$ cat src/rtl/shift_row_stream.sv
// shift_row_stream
// Byte-serial, double-buffered AES ShiftRows (INVERSE=0) or InvShiftRows
// (INVERSE=1). Sixteen state bytes arrive in index order 0..15 and are written
// into one of two 16x8 banks. A completed bank is read out in output index
// order, with each read address permuted so that the row rotation happens on
// the read side. Ping-pong banking sustains one byte per cycle in each
// direction.
//
// Ports
//   clk        rising-edge clock
//   rst        synchronous, active-high reset (control state only)
//   abort      discards the partially written bank; has priority over in_valid
//   in_valid   in_byte is valid this cycle
//   in_ready   the block accepts a byte this cycle (rst, abort and flops only)
//   in_byte    state byte, index order 0..15
//   out_valid  out_byte is valid this cycle
//   out_ready  the sink accepts out_byte this cycle
//   out_byte   permuted state byte, index order 0..15 (8'h00 when idle)
//   out_last   marks byte 15 of an output block
module shift_row_stream #(
    parameter bit INVERSE = 1'b0
) (
    input  logic       clk,
    input  logic       rst,
    input  logic       abort,
    input  logic       in_valid,
    output logic       in_ready,
    input  logic [7:0] in_byte,
    output logic       out_valid,
    input  logic       out_ready,
    output logic [7:0] out_byte,
    output logic       out_last
);

    // Byte storage: two banks of sixteen bytes.
    logic [7:0] bank_mem [2][16];

    // Control state.
    logic       wbank_q, wbank_d;
    logic [3:0] wcnt_q,  wcnt_d;
    logic       rbank_q, rbank_d;
    logic [3:0] rcnt_q,  rcnt_d;
    logic [1:0] full_q,  full_d;

    logic       in_fire;
    logic       out_fire;
    logic [1:0] rd_row;
    logic [1:0] rd_col;
    logic [3:0] rd_idx;

    // A bank can only be written while empty and only read while full, so the
    // write and read sides never touch the same bank at the same time.
    assign in_ready  = ~rst & ~abort & ~full_q[wbank_q];
    assign in_fire   = in_valid & in_ready;
    assign out_valid = full_q[rbank_q];
    assign out_fire  = out_valid & out_ready;

    // Read-address permutation: output byte 4r+c comes from stored byte
    // 4r+((c+r) mod 4) forward, or 4r+((c-r) mod 4) inverse. The 2-bit
    // column arithmetic wraps modulo 4 on its own.
    always_comb begin
        rd_row = rcnt_q[3:2];
        rd_col = INVERSE ? (rcnt_q[1:0] - rd_row) : (rcnt_q[1:0] + rd_row);
        rd_idx = {rd_row, rd_col};
    end

    assign out_byte = out_valid ? bank_mem[rbank_q][rd_idx] : 8'h00;
    assign out_last = out_valid & (rcnt_q == 4'd15);

    // NOTE: every signal written here gets a default first so no path leaves
    // it unassigned, which would otherwise infer a latch.
    always_comb begin
        wbank_d = wbank_q;
        wcnt_d  = wcnt_q;
        rbank_d = rbank_q;
        rcnt_d  = rcnt_q;
        full_d  = full_q;

        if (in_fire) begin
            if (wcnt_q == 4'd15) begin
                full_d[wbank_q] = 1'b1;
                wbank_d         = ~wbank_q;
                wcnt_d          = 4'd0;
            end else begin
                wcnt_d = wcnt_q + 4'd1;
            end
        end

        // abort restarts the current write bank; in_ready is already low so
        // no byte is accepted in the same cycle.
        if (abort) begin
            wcnt_d = 4'd0;
        end

        // Clearing full[rbank] never collides with setting full[wbank]:
        // they are different banks whenever both happen.
        if (out_fire) begin
            if (rcnt_q == 4'd15) begin
                full_d[rbank_q] = 1'b0;
                rbank_d         = ~rbank_q;
                rcnt_d          = 4'd0;
            end else begin
                rcnt_d = rcnt_q + 4'd1;
            end
        end
    end

    // NOTE: sequential state is updated only with non-blocking assignments so
    // every flop samples the values from before this edge.
    always_ff @(posedge clk) begin
        if (rst) begin
            wbank_q <= 1'b0;
            wcnt_q  <= 4'd0;
            rbank_q <= 1'b0;
            rcnt_q  <= 4'd0;
            full_q  <= 2'b00;
        end else begin
            wbank_q <= wbank_d;
            wcnt_q  <= wcnt_d;
            rbank_q <= rbank_d;
            rcnt_q  <= rcnt_d;
            full_q  <= full_d;
        end
    end

    // NOTE: the bank storage has no reset; full_q guards every read, so stale
    // contents are never visible and the array can map onto plain storage.
    always_ff @(posedge clk) begin
        if (in_fire) begin
            bank_mem[wbank_q][wcnt_q] <= in_byte;
        end
    end

endmodule

$ cat config.mk
export PLATFORM = ihp-sg13g2
export DESIGN_NAME = shift_row_stream
export DESIGN_NICKNAME = d
export VERILOG_FILES = /design/src/rtl/shift_row_stream.sv
export SDC_FILE = /design/constraint.sdc
export NUM_CORES = 1
export LEC_CHECK = 0
export ABC_AREA = 1
export BUFFER_PORTS_ARGS = -buffer_cell sg13g2_buf_4
export CAP_MARGIN = 40
export CORE_MARGIN = 20
export CORE_UTILIZATION = 60
export CTS_BUF_LIST = sg13g2_buf_4
export DETAILED_ROUTE_END_ITERATION = 8
export GPL_TIMING_DRIVEN = 0
export PLACE_DENSITY = 0.91
export SYNTH_ARGS = -nofsm -noshare
export SYNTH_HDL_FRONTEND = slang
export SYNTH_SLANG_ARGS = --single-unit
$ cat constraint.sdc
create_clock -name clk -period 1.9 [get_ports clk]
set_clock_uncertainty 0.05 [all_clocks]
set_input_delay 0.38 -clock clk [delete_from_list [all_inputs] [get_ports clk]]
set_output_delay 0.38 -clock clk [all_outputs]
set_load 0.005 [all_outputs]
==> impl_results.md, run 1 <==
- Outcome: finished with violations
- Violated checks: setup timing
- Most area-hungry cell type in the Yosys netlist: sg13g2_dfrbpq_1
- CTS H-tree lvls: 3
- Combinational family with the most area after synthesis: simple AND/OR/NAND/NOR gates
- Global Route Metal4 Usage: 7.31%
- DR iter-0 viols: 1,960
- Static leakage: 797 nW
- Part of the power in combinational logic: 3.7%
- Synth Cell Area: 24,700 sq um
- Switching share of total power: 16.8%
- CTS tree: built
- IO Pins: 24
- Wire length on Metal3: 31.7 mm
- Ys flop type: sg13g2_dfrbpq_1
- Number of distinct library cells after synthesis: 29
- Library cell with the highest instance count after synthesis: sg13g2_nand2_1
- Antenna violations before repair: 0
- Power Internal: 8.94 mW
- Count of vias placed by the detailed router: 14.7k
- Critical Setup Path Class: reg -> out
- Via count of the first global-routing pass: 13.6k
- Setup violations, final: 8
- Number of flip-flops and latches in the synthesized netlist: 269
- Synth top area cells: sg13g2_dfrbpq_1 53%, sg13g2_o21ai_1 10%, sg13g2_nand2_1 9.4%
- IO Port Bufs: 22
- Share of power burned in the clock network: 24.7%
- CP peak stage delay: 0.23 ns
- Type of element launching the critical path: flip-flop
- Post-synthesis compound-gate area fraction: 13.6%
- Clock slew seen by the registers of the worst setup and hold paths: 0.06 ns
- Share of total power in sequential cells: 71.6%
- Detailed placer's ending HPWL: 55.3 mm
- Residual DRC: 0
- Maximum clock path buffer count: 3
- Filler Cells Inserted: 1,463
- Synthesized-area fraction occupied by xor and xnor cells: 0.118%
- Floorplan die height: 243 microns
- Die span in x: 243 microns
- Highest-utilization routing layer at the global route stage: Metal2
- Critical Path Start: rcnt_q[1]
- Average wire per cell in the routed design: 38.1 microns
- Area Overhead vs Synth: 24.9%
- Ant diodes: 0
- Total grt overflow: 0
- Insertion delay of the later-clocked pin in the worst-skew pair: 0.42 ns
- Fraction of the yosys area taken by sequential cells: 53.4%
- CTS root buffer: sg13g2_buf_4
- Minimum clock period: 2.80 ns
- Wire length after detailed routing: 81.6 mm
- Count of final max-slew check failures: 0
- Total routing resource utilization after global routing: 17.4%
- Post-synthesis cell count: 1,568
- Hold wc startpoint: rst
- Metal3 demand-to-capacity share in global routing: 25.5%
- First-pass GRT wire length: 111 mm
- Fraction of synthesized area in multiplexers: 0.147%
- Weighted congestion at the end of routability-driven global placement: 0.624
- Final Worst Setup Slack: -0.896 ns
- FMAX: 358 MHz
- Maxcap violations: 0
- Ratio of total power to cell area: 349 nW/um^2
- Count of placed standard cells including taps: 1,973
- RSZ-0062 raised after global routing: true
- Yosys warning total: 1
- Count of TritonRoute iterations in the first routing pass: 5
- Fraction of final layout cells sized beyond drive strength 1: 15.9%
- Routed length on Metal2: 31.2 mm
- Metal2 demand-to-capacity share in global routing: 37.8%
- Floorplan row count: 52
- Post-Synthesis Mean Instance Area: 15.7 sq um
- Critical register-to-register path startpoint: wcnt_q[1]
- Nature of the critical path endpoint: output pin
- Crit path arrival time: 2.37 ns
- Metal4 WL post-DR: 16.1 mm
- Net count reported at finish: 2,127
- Required time of the critical path: 1.47 ns
- Area of the die: 58,900 sq um
- Post-synth top cells: 318 x sg13g2_nand2_1, 278 x sg13g2_o21ai_1, 269 x sg13g2_dfrbpq_1, 148 x sg13g2_nand3_1, 108 x sg13g2_nand2b_1
- Actual transition at the worst max-transition pin: 0.643 ns
- Largest fanout on the critical path: 8
- Sw power: 1.81 mW
- Final cycle utilization of the critical path: 147%
- Max-fanout violation count: 0
- Slowest cell on the critical path: sg13g2_dfrbpq_2
- Final number of hold-violating endpoints: 0
- Tapcells: 0
- Filler-free cell count of the finished design: 2,142
- Ratio of routed vias to standard cells: 6.88
- Basic-gate share of the synthesized area counting and, or, nand and nor cells: 25.1%
- Series of cell instances along the critical path: xnor2_1, nand2_2, buf_16, nand2_2, buf_8, buf_2, buf_2, a21oi_1, nand2_1, nor2b_1, nor2_1, nand3_1, nor2b_2, buf_8
- Number of sinks handled by clock tree synthesis: 269
- Core area: 39,800 sq um
- Area share of the leading cell type in the synthesized netlist: 53.4%
- Share of the core filled with cells in the final layout: 77.4%
- Slew Limit Headroom: 74.3%
- Starting Density: 62.0%
- Cts bufs inserted: 55
- Hold crit path type: in -> reg
- Largest net degree at the start of global routing: 9
- Antenna-violating nets left: 0
- Maximum VDD drop: 9.60 mV
==> worst max-delay path: cells and delay by family (launching register included) <==
kind | cells | cell delay [ns]
buf+inv | 5 | 0.64
simple gates | 7 | 0.80
xor+xnor | 1 | 0.16
flops | 1 | 0.23
compound gates | 1 | 0.13
==> power by group through the flow <==
| stage | clock (mW) | sequential [mW] | combinational, mW |
|---|---|---|---|
| after floorplan | 0 | 7.80 | 0.190 |
| after global placement | 0 | 7.81 | 0.300 |
| after detailed placement | 0 | 7.81 | 0.327 |
| after CTS | 2.53 | 7.71 | 0.344 |
| after global routing | 2.78 | 7.70 | 0.418 |
| final | 2.65 | 7.70 | 0.397 |
==> sequential cells by signal, summed over array words and instances (netlist names), named ones only <==
name and cells:
bank_mem 256, rcnt_q 4, wcnt_q 4, full_q 2, rbank_q 1, wbank_q 1
==> final timing paths <==
path / cells after the start / slack (ns) / end
worst max-delay path: 14 / -0.90 / out_byte[2]
worst min register to register: 2 / 0.24 / bank_mem[0][105]
worst min-delay path: 2 / 0.03 / rcnt_q[0]
worst max register to register: 7 / 0.02 / bank_mem[1][14]
==> cells by family after synthesis <==
group	count (synthesis)
buf+inv	188
simple gates	737
compound gates	369
mux	2
other cells	1
flops	269
xor+xnor	2
==> cells in the final DEF (no fill, tap or decap) <==
cell,n
sg13g2_nand2_1,304
sg13g2_o21ai_1,278
sg13g2_tiehi,269
sg13g2_dfrbpq_1,265
sg13g2_buf_1,175
sg13g2_nand3_1,148
sg13g2_buf_4,124
sg13g2_nand2b_1,108
sg13g2_inv_1,71
sg13g2_a21oi_1,69
sg13g2_buf_2,60
sg13g2_nor2_1,58
sg13g2_nand2_2,36
sg13g2_nand3b_1,36
sg13g2_buf_8,27
sg13g2_buf_16,23
sg13g2_a21oi_2,22
sg13g2_nor2_2,15
sg13g2_nor2b_2,15
sg13g2_inv_2,11
sg13g2_nor3_1,9
sg13g2_nor2b_1,5
sg13g2_dfrbpq_2,4
sg13g2_mux2_1,2
sg13g2_nor3_2,2
sg13g2_inv_16,1
sg13g2_xor2_1,1
sg13g2_xnor2_1,1
sg13g2_inv_4,1
sg13g2_and3_1,1
sg13g2_dlygate4sd3_1,1
==> per-stage QoR <==
stage / power (mW) / instance area, sq um / setup TNS, ns / hold WS [ns] / worst slack [ns]
after global routing: 10.9 / 30800 / -7.18 / 0.00210 / -0.911
after CTS: 10.6 / 30200 / -5.88 / 0.0352 / -0.749
final: 10.7 / 30800 / -6.71 / 0.0300 / -0.896
after floorplan: 7.99 / 26600 / 0 / 0.215 / 0.260
after detailed placement: 8.14 / 27800 / -128.12 / 0.229 / -1.35
after global placement: 8.11 / 26900 / -5.45 / 0.225 / -0.437
==> layer usage <==
metal	vias up	share of wire, %
Metal1	6261	-
Metal2	6549	38
Metal3	1688	39
Metal4	235	20
Metal5	-	3.2
==> cell type report <==
type | count | area [sq um] | share of cell area (%)
Clock inverter | 28 | 165 | 0.536
Inverter | 56 | 347 | 1.12
Buffer | 129 | 1720 | 5.58
Sequential cell | 269 | 13200 | 42.8
Tie cell | 269 | 1950 | 6.33
Clock buffer | 57 | 827 | 2.68
Multi-Input combinational cell | 1110 | 9860 | 32.0
Timing Repair Buffer | 224 | 2760 | 8.97
==> timing repair <==
item | in CTS | in global routing
hold endpoints to repair | 0 | 1
resized for setup | 164 | 65
pin swaps | 27 | 31
setup endpoints to repair | 268 | 202
setup buffers | 42 | 50
hold buffers | 0 | 1
(Power assumes the default switching activity.)
==> run 2: changes to the inputs <==
--- a/config.mk
+++ b/config.mk
@@ -6,7 +6,7 @@
 export NUM_CORES = 1
 export LEC_CHECK = 0
 export ABC_AREA = 1
-export BUFFER_PORTS_ARGS = -buffer_cell sg13g2_buf_4
+export BUFFER_PORTS_ARGS = -buffer_cell sg13g2_buf_2
 export CAP_MARGIN = 40
 export CORE_MARGIN = 20
 export CORE_UTILIZATION = 60
==> run 2 against run 1 <==
  * The run still ends with setup timing unresolved
  * Critical path type unchanged
  * Global-route usage hardly changed
  * Wire length rose by 2.9%
  * Clock power barely moved
  * Critical endpoint is now out_byte[5]
  * Die area is the same
  * Power hardly changed
==> impl_results.md, run 2 (synthesis gave the netlist of run 1 again) <==
- Worst path most repeated cell: sg13g2_buf_1
- CTS tree: built
- Place WS: -1.32 ns (+0.0294 ns)
- Final number of hold-violating endpoints: 0 (unchanged)
- Part of the power in combinational logic: 3.6% (about the same)
- Share of power burned in the clock network: 24.7% (about the same)
- Number of flip-flops in the largest register: 256 (unchanged)
- Required time of the critical path: 1.47 ns (about the same)
- Largest net degree at the start of global routing: 9 (unchanged)
- Commonest non-fill, non-tap cell in the layout: sg13g2_nand2_1
- Power Internal: 8.93 mW (about the same)
- Series of cell instances along the critical path: buf_8, nand2_2, inv_2, nand2_2, buf_1, buf_1, buf_1, buf_1, buf_1, buf_4, nand3b_1, nand3_1, a21oi_1, nor2_2, nand3_1, nor2b_2, buf_2
- Number of sinks handled by clock tree synthesis: 269 (unchanged)
- Nature of the critical path endpoint: output pin
- Type of element launching the critical path: flip-flop
- Hold Slack: 0.0388 ns (+0.00883 ns)
- Average wire per cell in the routed design: 38.8 microns (+1.7%)
- Routed length on Metal2: 31.8 mm (+1.8%)
- Metal4 WL post-DR: 17.7 mm (+9.7%)
- RSZ-0062 raised after global routing: true
- Max-fanout violation count: 0 (unchanged)
- Core area: 39,800 sq um (unchanged)
- Final cycle utilization of the critical path: 144% (-3.3 points)
- Minimum clock period: 2.73 ns (-0.0635 ns)
- Critical Setup Path Class: reg -> out
- Via count of the first global-routing pass: 13.3k (-2.1%)
- Insertion delay of the later-clocked pin in the worst-skew pair: 0.41 ns (about the same)
- Number of buffer and inverter stages on the critical path: 9 (+4)
- Worst path depth: 17 (+3)
- Maximum VDD drop: 9.81 mV (+2.3%)
- Hold crit path type: in -> reg
- Violated checks: setup timing
- Sw power: 1.80 mW (-0.28%)
- Antenna violations before repair: 0 (unchanged)
- First-pass GRT wire length: 111 mm (-0.24%)
- CTS root buffer: sg13g2_buf_4
- Weighted congestion at the end of routability-driven global placement: 0.624 (about the same)
- Ant diodes: 0 (unchanged)
- Count of TritonRoute iterations in the first routing pass: 5 (unchanged)
- Number of cells on the worst hold path: 2 (unchanged)
- Logic depth of the worst register-to-register path: 15 (+8)
- Actual transition at the worst max-transition pin: 0.642 ns (-0.00103 ns)
- CP peak stage delay: 0.20 ns (-0.03 ns)
- Count of placed standard cells including taps: 1,973 (unchanged)
- Slew Limit Headroom: 74.4% (about the same)
- TNS Setup: -6.37 ns (+0.338 ns)
- IO Port Bufs: 22 (unchanged)
- Static leakage: 794 nW (-0.42%)
- Kind of cell adding the most delay to the critical path: buffers and inverters
- Tapcells: 0 (unchanged)
- Residual DRC: 0 (unchanged)
- Die span in x: 243 microns (unchanged)
- Highest-count cells in the layout ignoring fill and taps: 307 x sg13g2_nand2_1, 278 x sg13g2_o21ai_1, 269 x sg13g2_tiehi
- CTS H-tree lvls: 3 (unchanged)
- DR iter-0 viols: 2,320 (+18%)
- Net count reported at finish: 2,152 (+1.2%)
- Biggest register: bank_mem
- Area of the die: 58,900 sq um (unchanged)
- Filler-free cell count of the finished design: 2,166 (+1.1%)
- Wire length after detailed routing: 84.0 mm (+2.9%)
- Filler Cells Inserted: 1,455 (-0.55%)
- Starting Density: 62.0% (unchanged)
- Total routing resource utilization after global routing: 17.4% (about the same)
- Final Worst Setup Slack: -0.833 ns (+0.0635 ns)
- Floorplan row count: 52 (unchanged)
- Slowest cell on the critical path: sg13g2_buf_4
- Antenna-violating nets left: 0 (unchanged)
- Count of vias placed by the detailed router: 15.2k (+3.1%)
- Switching share of total power: 16.8% (-0.031 points)
- Detailed placer's ending HPWL: 55.0 mm (-0.44%)
- Share of total power in sequential cells: 71.7% (about the same)
- Ratio of routed vias to standard cells: 7.02 (+2.0%)
- Largest regs: bank_mem (256), rcnt_q (4), wcnt_q (4)
- Wire length on Metal3: 31.4 mm (-0.97%)
- Fraction of final layout cells sized beyond drive strength 1: 15.7% (-0.18 points)
- Cts bufs inserted: 56 (+1.8%)
- Setup violations, final: 9 (+1)
- Clock slew seen by the registers of the worst setup and hold paths: 0.05 ns (about the same)
- Floorplan die height: 243 microns (unchanged)
- Largest fanout on the critical path: 8 (unchanged)
- FMAX: 366 MHz (+2.3%)
- IO Pins: 24 (unchanged)
- Maxcap violations: 0 (unchanged)
- Outcome: finished with violations
- Count of final max-slew check failures: 0 (unchanged)
- Crit path arrival time: 2.30 ns (-0.07 ns)
- Total grt overflow: 0 (unchanged)
- Area Overhead vs Synth: 25.3%
- Ratio of total power to cell area: 347 nW/um^2 (-0.44%)
- Maximum clock path buffer count: 3 (unchanged)
[run 2: power groups by stage]
| stage | clock network (mW) | logic (mW) | registers [mW] |
|---|---|---|---|
| 2_1_floorplan | 0 | 0.190 | 7.80 |
| 3_3_place_gp | 0 | 0.294 | 7.81 |
| 6_report | 2.65 | 0.384 | 7.70 |
| 4_1_cts | 2.54 | 0.337 | 7.71 |
| 3_5_place_dp | 0 | 0.322 | 7.81 |
| 5_1_grt | 2.80 | 0.406 | 7.70 |
[run 2: metrics by stage]
stage / util (%) / area, sq um / total power, mW
3_3_place_gp: 67.4 / 26800 / 8.10
6_report: 77.7 / 30900 / 10.7
3_5_place_dp: 69.5 / 27700 / 8.13
4_1_cts: 76.0 / 30300 / 10.6
5_1_grt: 77.7 / 30900 / 10.9
2_1_floorplan: - / 26600 / 7.99
[run 2: what timing repair did]
item / in CTS / in global routing
setup buffers: 60 / 59
hold buffers: 0 / 1
endpoints found under the setup margin: 268 / 212
pin swaps: 27 / 25
hold endpoints to repair: 0 / 1
gates resized for setup: 186 / 50
[run 2: worst paths after layout]
| check | from | end | slack (ns) |
|---|---|---|---|
| worst max-delay path | rcnt_q[0] | out_byte[5] | -0.83 |
| worst max register to register | wbank_q | bank_mem[0][67] | -0.02 |
| worst min-delay path | rst | rcnt_q[1] | 0.04 |
| worst min register to register | bank_mem[0][110] | bank_mem[0][110] | 0.25 |
[run 2: routing by layer]
layer / vias up / GRT usage (%) / share of wire, %
Metal3: 1887 / 25.1 / 37
Metal5: - / 1.01 / 3.7
Metal2: 6685 / 38.9 / 38
Metal4: 310 / 6.49 / 21
Metal1: 6313 / - / -
[run 2: final cells by class]
type	instances	area (sq um)	share of cell area [%]
clock buffer	57	827	2.68
sequential	269	13200	42.6
inverter	56	347	1.12
clock inverter	28	167	0.540
buffer	129	1760	5.70
multi-input combinational	1110	9800	31.7
timing repair buffer	248	2880	9.32
tie	269	1950	6.31
==> run 3: changes to the inputs <==
==> constraint.sdc (replaced) <==
create_clock -name clk -period 1.9 [get_ports clk]
set_clock_uncertainty 0.05 [all_clocks]
set_input_delay 0.095 -clock clk [delete_from_list [all_inputs] [get_ports clk]]
set_output_delay 0.095 -clock clk [all_outputs]
set_load 0.005 [all_outputs]
==> run 3 against run 2 <==
  * The run still ends with setup timing unresolved
  * Fmax increased by 11%
  * Sequential share of layout area rose by 0.081 points
  * Hold slack improved by 0.15 ns
  * Flip-flop and latch count is the same
  * Via count decreased by 3.0%
  * Sequential power about the same
  * Critical path depth is the same
  * Non-clock buffer count shrank 12
  * Critical endpoint is now out_byte[2]
==> impl_results.md, run 3 (synthesis gave the netlist of run 1 again) <==
- Cts bufs inserted: 56 (unchanged)
- Weighted congestion at the end of routability-driven global placement: 0.624 (unchanged)
- Maximum clock path buffer count: 3 (unchanged)
- Area of all placed cells without fillers: 30,900 sq um (-0.18%)
- Insertion delay of the later-clocked pin in the worst-skew pair: 0.42 ns (about the same)
- Biggest register: bank_mem
- IO Pins: 24 (unchanged)
- Total grt overflow: 0 (unchanged)
- Via count of the first global-routing pass: 13.3k (+0.54%)
- IO Port Bufs: 22 (unchanged)
- Logic depth of the worst register-to-register path: 7 (-8)
- Ratio of total power to cell area: 348 nW/um^2 (+0.26%)
- Crit path arrival time: 2.31 ns (about the same)
- Antenna-violating nets left: 0 (unchanged)
- Register-to-register setup slack: -0.01 ns (about the same)
- Final number of hold-violating endpoints: 0 (unchanged)
- Actual transition at the worst max-transition pin: 0.627 ns (-0.0151 ns)
- Number of sinks handled by clock tree synthesis: 269 (unchanged)
- Highest-count cells in the layout ignoring fill and taps: 305 x sg13g2_nand2_1, 278 x sg13g2_o21ai_1, 269 x sg13g2_tiehi
- Largest fanout on the critical path: 8 (unchanged)
- Final cycle utilization of the critical path: 129% (-14 points)
- Detailed placer's ending HPWL: 55.0 mm (unchanged)
- Net count reported at finish: 2,140 (-0.56%)
- Largest regs: bank_mem (256), rcnt_q (4), wcnt_q (4)
- Series of cell instances along the critical path: buf_8, nand2_2, inv_2, nand2_2, buf_8, buf_1, buf_1, buf_1, buf_4, nand3_1, nand3_1, nand2_1, nor2b_1, nor2_1, nand3_1, nor2b_2, buf_2
- Total routing resource utilization after global routing: 17.4% (+0.072 points)
- First-pass GRT wire length: 112 mm (+0.45%)
- Required time of the critical path: 1.75 ns (+0.28 ns)
- Antenna violations before repair: 0 (unchanged)
- Commonest non-fill, non-tap cell in the layout: sg13g2_nand2_1
- Critical Setup Path Class: reg -> out
- Wire length after detailed routing: 81.9 mm (-2.5%)
- Filler Cells Inserted: 1,456 (+0.069%)
- Number of flip-flops in the largest register: 256 (unchanged)
- Type of element launching the critical path: flip-flop
- Count of vias placed by the detailed router: 14.7k (-3.0%)
- Ant diodes: 0 (unchanged)
- Outcome: finished with violations
- Tapcells: 0 (unchanged)
- Clock slew seen by the registers of the worst setup and hold paths: 0.05 ns (about the same)
- CTS tree: built
- CTS H-tree lvls: 3 (unchanged)
- DR iter-0 viols: 1,827 (-21%)
- FMAX: 407 MHz (+11%)
- CP peak stage delay: 0.19 ns (about the same)
- Hold Slack: 0.192 ns (+0.153 ns)
- CTS root buffer: sg13g2_buf_4
- Filler-free cell count of the finished design: 2,154 (-0.55%)
- Count of final max-slew check failures: 0 (unchanged)
- Slowest cell on the critical path: sg13g2_dfrbpq_2
- Maximum VDD drop: 6.04 mV (-38%)
- Fraction of final layout cells sized beyond drive strength 1: 15.6% (-0.14 points)
- Final Worst Setup Slack: -0.558 ns (+0.275 ns)
- Setup violations, final: 9 (unchanged)
- Static leakage: 797 nW (+0.45%)
- Ratio of routed vias to standard cells: 6.84 (-2.5%)
- Reg-to-reg endpoint: bank_mem[1][9]
- Critical register-to-register path startpoint: wcnt_q[1]
- TNS Setup: -3.94 ns (+2.43 ns)
- Minimum clock period: 2.46 ns (-0.275 ns)
- Hold wc startpoint: rst
- Violated checks: setup timing
- Footprint of the flip-flops and latches: 13,200 sq um (about the same)
- RSZ-0062 raised after global routing: true
- Floorplan row count: 52 (unchanged)
- Slew Limit Headroom: 75.0% (+0.60 points)
- Count of placed standard cells including taps: 1,973 (unchanged)
- Hold crit path type: in -> reg
- Average wire per cell in the routed design: 38.0 microns (-1.9%)
- Starting Density: 62.0% (unchanged)
- Max-fanout violation count: 0 (unchanged)
- Worst Hold End: wbank_q
- Largest net degree at the start of global routing: 9 (unchanged)
- Share of the core filled with cells in the final layout: 77.5% (-0.14 points)
- Core area: 39,800 sq um (unchanged)
- Die span in x: 243 microns (unchanged)
- Maxcap violations: 0 (unchanged)
- Placed instance area: 27,700 sq um (unchanged)
- Nature of the critical path endpoint: output pin
- Residual DRC: 0 (unchanged)
- Floorplan die height: 243 microns (unchanged)
- Area of the die: 58,900 sq um (unchanged)
- Area of combinational cells with multiple inputs: 9790 sq um (about the same)
- Count of TritonRoute iterations in the first routing pass: 5 (unchanged)
- Number of cells on the worst hold path: 3 (+1)
- Area Overhead vs Synth: 25.1%
[run 3: cell types whose count changed in the layout (fill, tap and decap cells not counted), moves of 2 or more]
cell / previous run / this run
sg13g2_buf_1: 187 / 168
sg13g2_dlygate4sd3_1: 1 / 12
sg13g2_buf_8: 32 / 28
sg13g2_nand2_1: 307 / 305
sg13g2_nand2_2: 33 / 35
sg13g2_nor2b_1: 6 / 8
sg13g2_nor2b_2: 14 / 12
[run 3: worst max-delay path by stage]
stage                    from              end
floorplan             wbank_q  bank_mem[0][32]
CTS                 rcnt_q[1]      out_byte[7]
global placement    rcnt_q[0]      out_byte[1]
finish              rcnt_q[0]      out_byte[2]
global route        rcnt_q[1]      out_byte[2]
detailed placement  rcnt_q[2]      out_byte[4]
[run 3: layout make-up]
| class | count | area share (%) |
|---|---|---|
| flip-flops and latches | 269 | 42.7 |
| plain buffers | 128 | 5.50 |
| clock inverters | 28 | 0.541 |
| tie cells | 269 | 6.32 |
| repair buffers | 237 | 9.39 |
| inverters | 56 | 1.12 |
| multi-input cells | 1110 | 31.7 |
| clock buffers | 57 | 2.68 |
[run 3: stage by stage]
stage               total power [mW]  setup slack, ns
floorplan                       7.99            0.528
global placement                8.10           -0.126
detailed placement              8.13            -1.03
CTS                             10.6           -0.400
global route                    10.9           -0.627
finish                          10.7           -0.558
[run 3: what timing repair did]
item | 4_1_cts | 5_1_grt
hold buffers | 12 | 0
gates resized for setup | 173 | 55
setup buffers | 56 | 33
endpoints found under the hold margin | 29 | 0
pin swaps | 27 | 24
endpoints found under the setup margin | 267 | 223
[run 3: layer usage]
| layer | vias to the layer above | routed length (microns) | track usage, % | part of all wire, % |
|---|---|---|---|---|
| Metal1 | 6294 | - | - | - |
| Metal4 | 230 | 17000 | 6.15 | 21 |
| Metal2 | 6484 | 30900 | 39.5 | 38 |
| Metal3 | 1731 | 31300 | 25.4 | 38 |
| Metal5 | - | 2600 | 0.785 | 3.2 |
[run 3: critical path: cells and delay by family (launching register included)]
kind,cells,cell delay [ns]
simple gates,9,0.81
flops,1,0.19
buf+inv,8,0.90
[run 3: power breakdown]
part	total [mW]	switching [mW]	internal, mW
registers	7.70	0.0183	7.68
logic	0.394	0.290	0.104
clock network	2.65	1.49	1.16
total	10.7	1.80	8.94
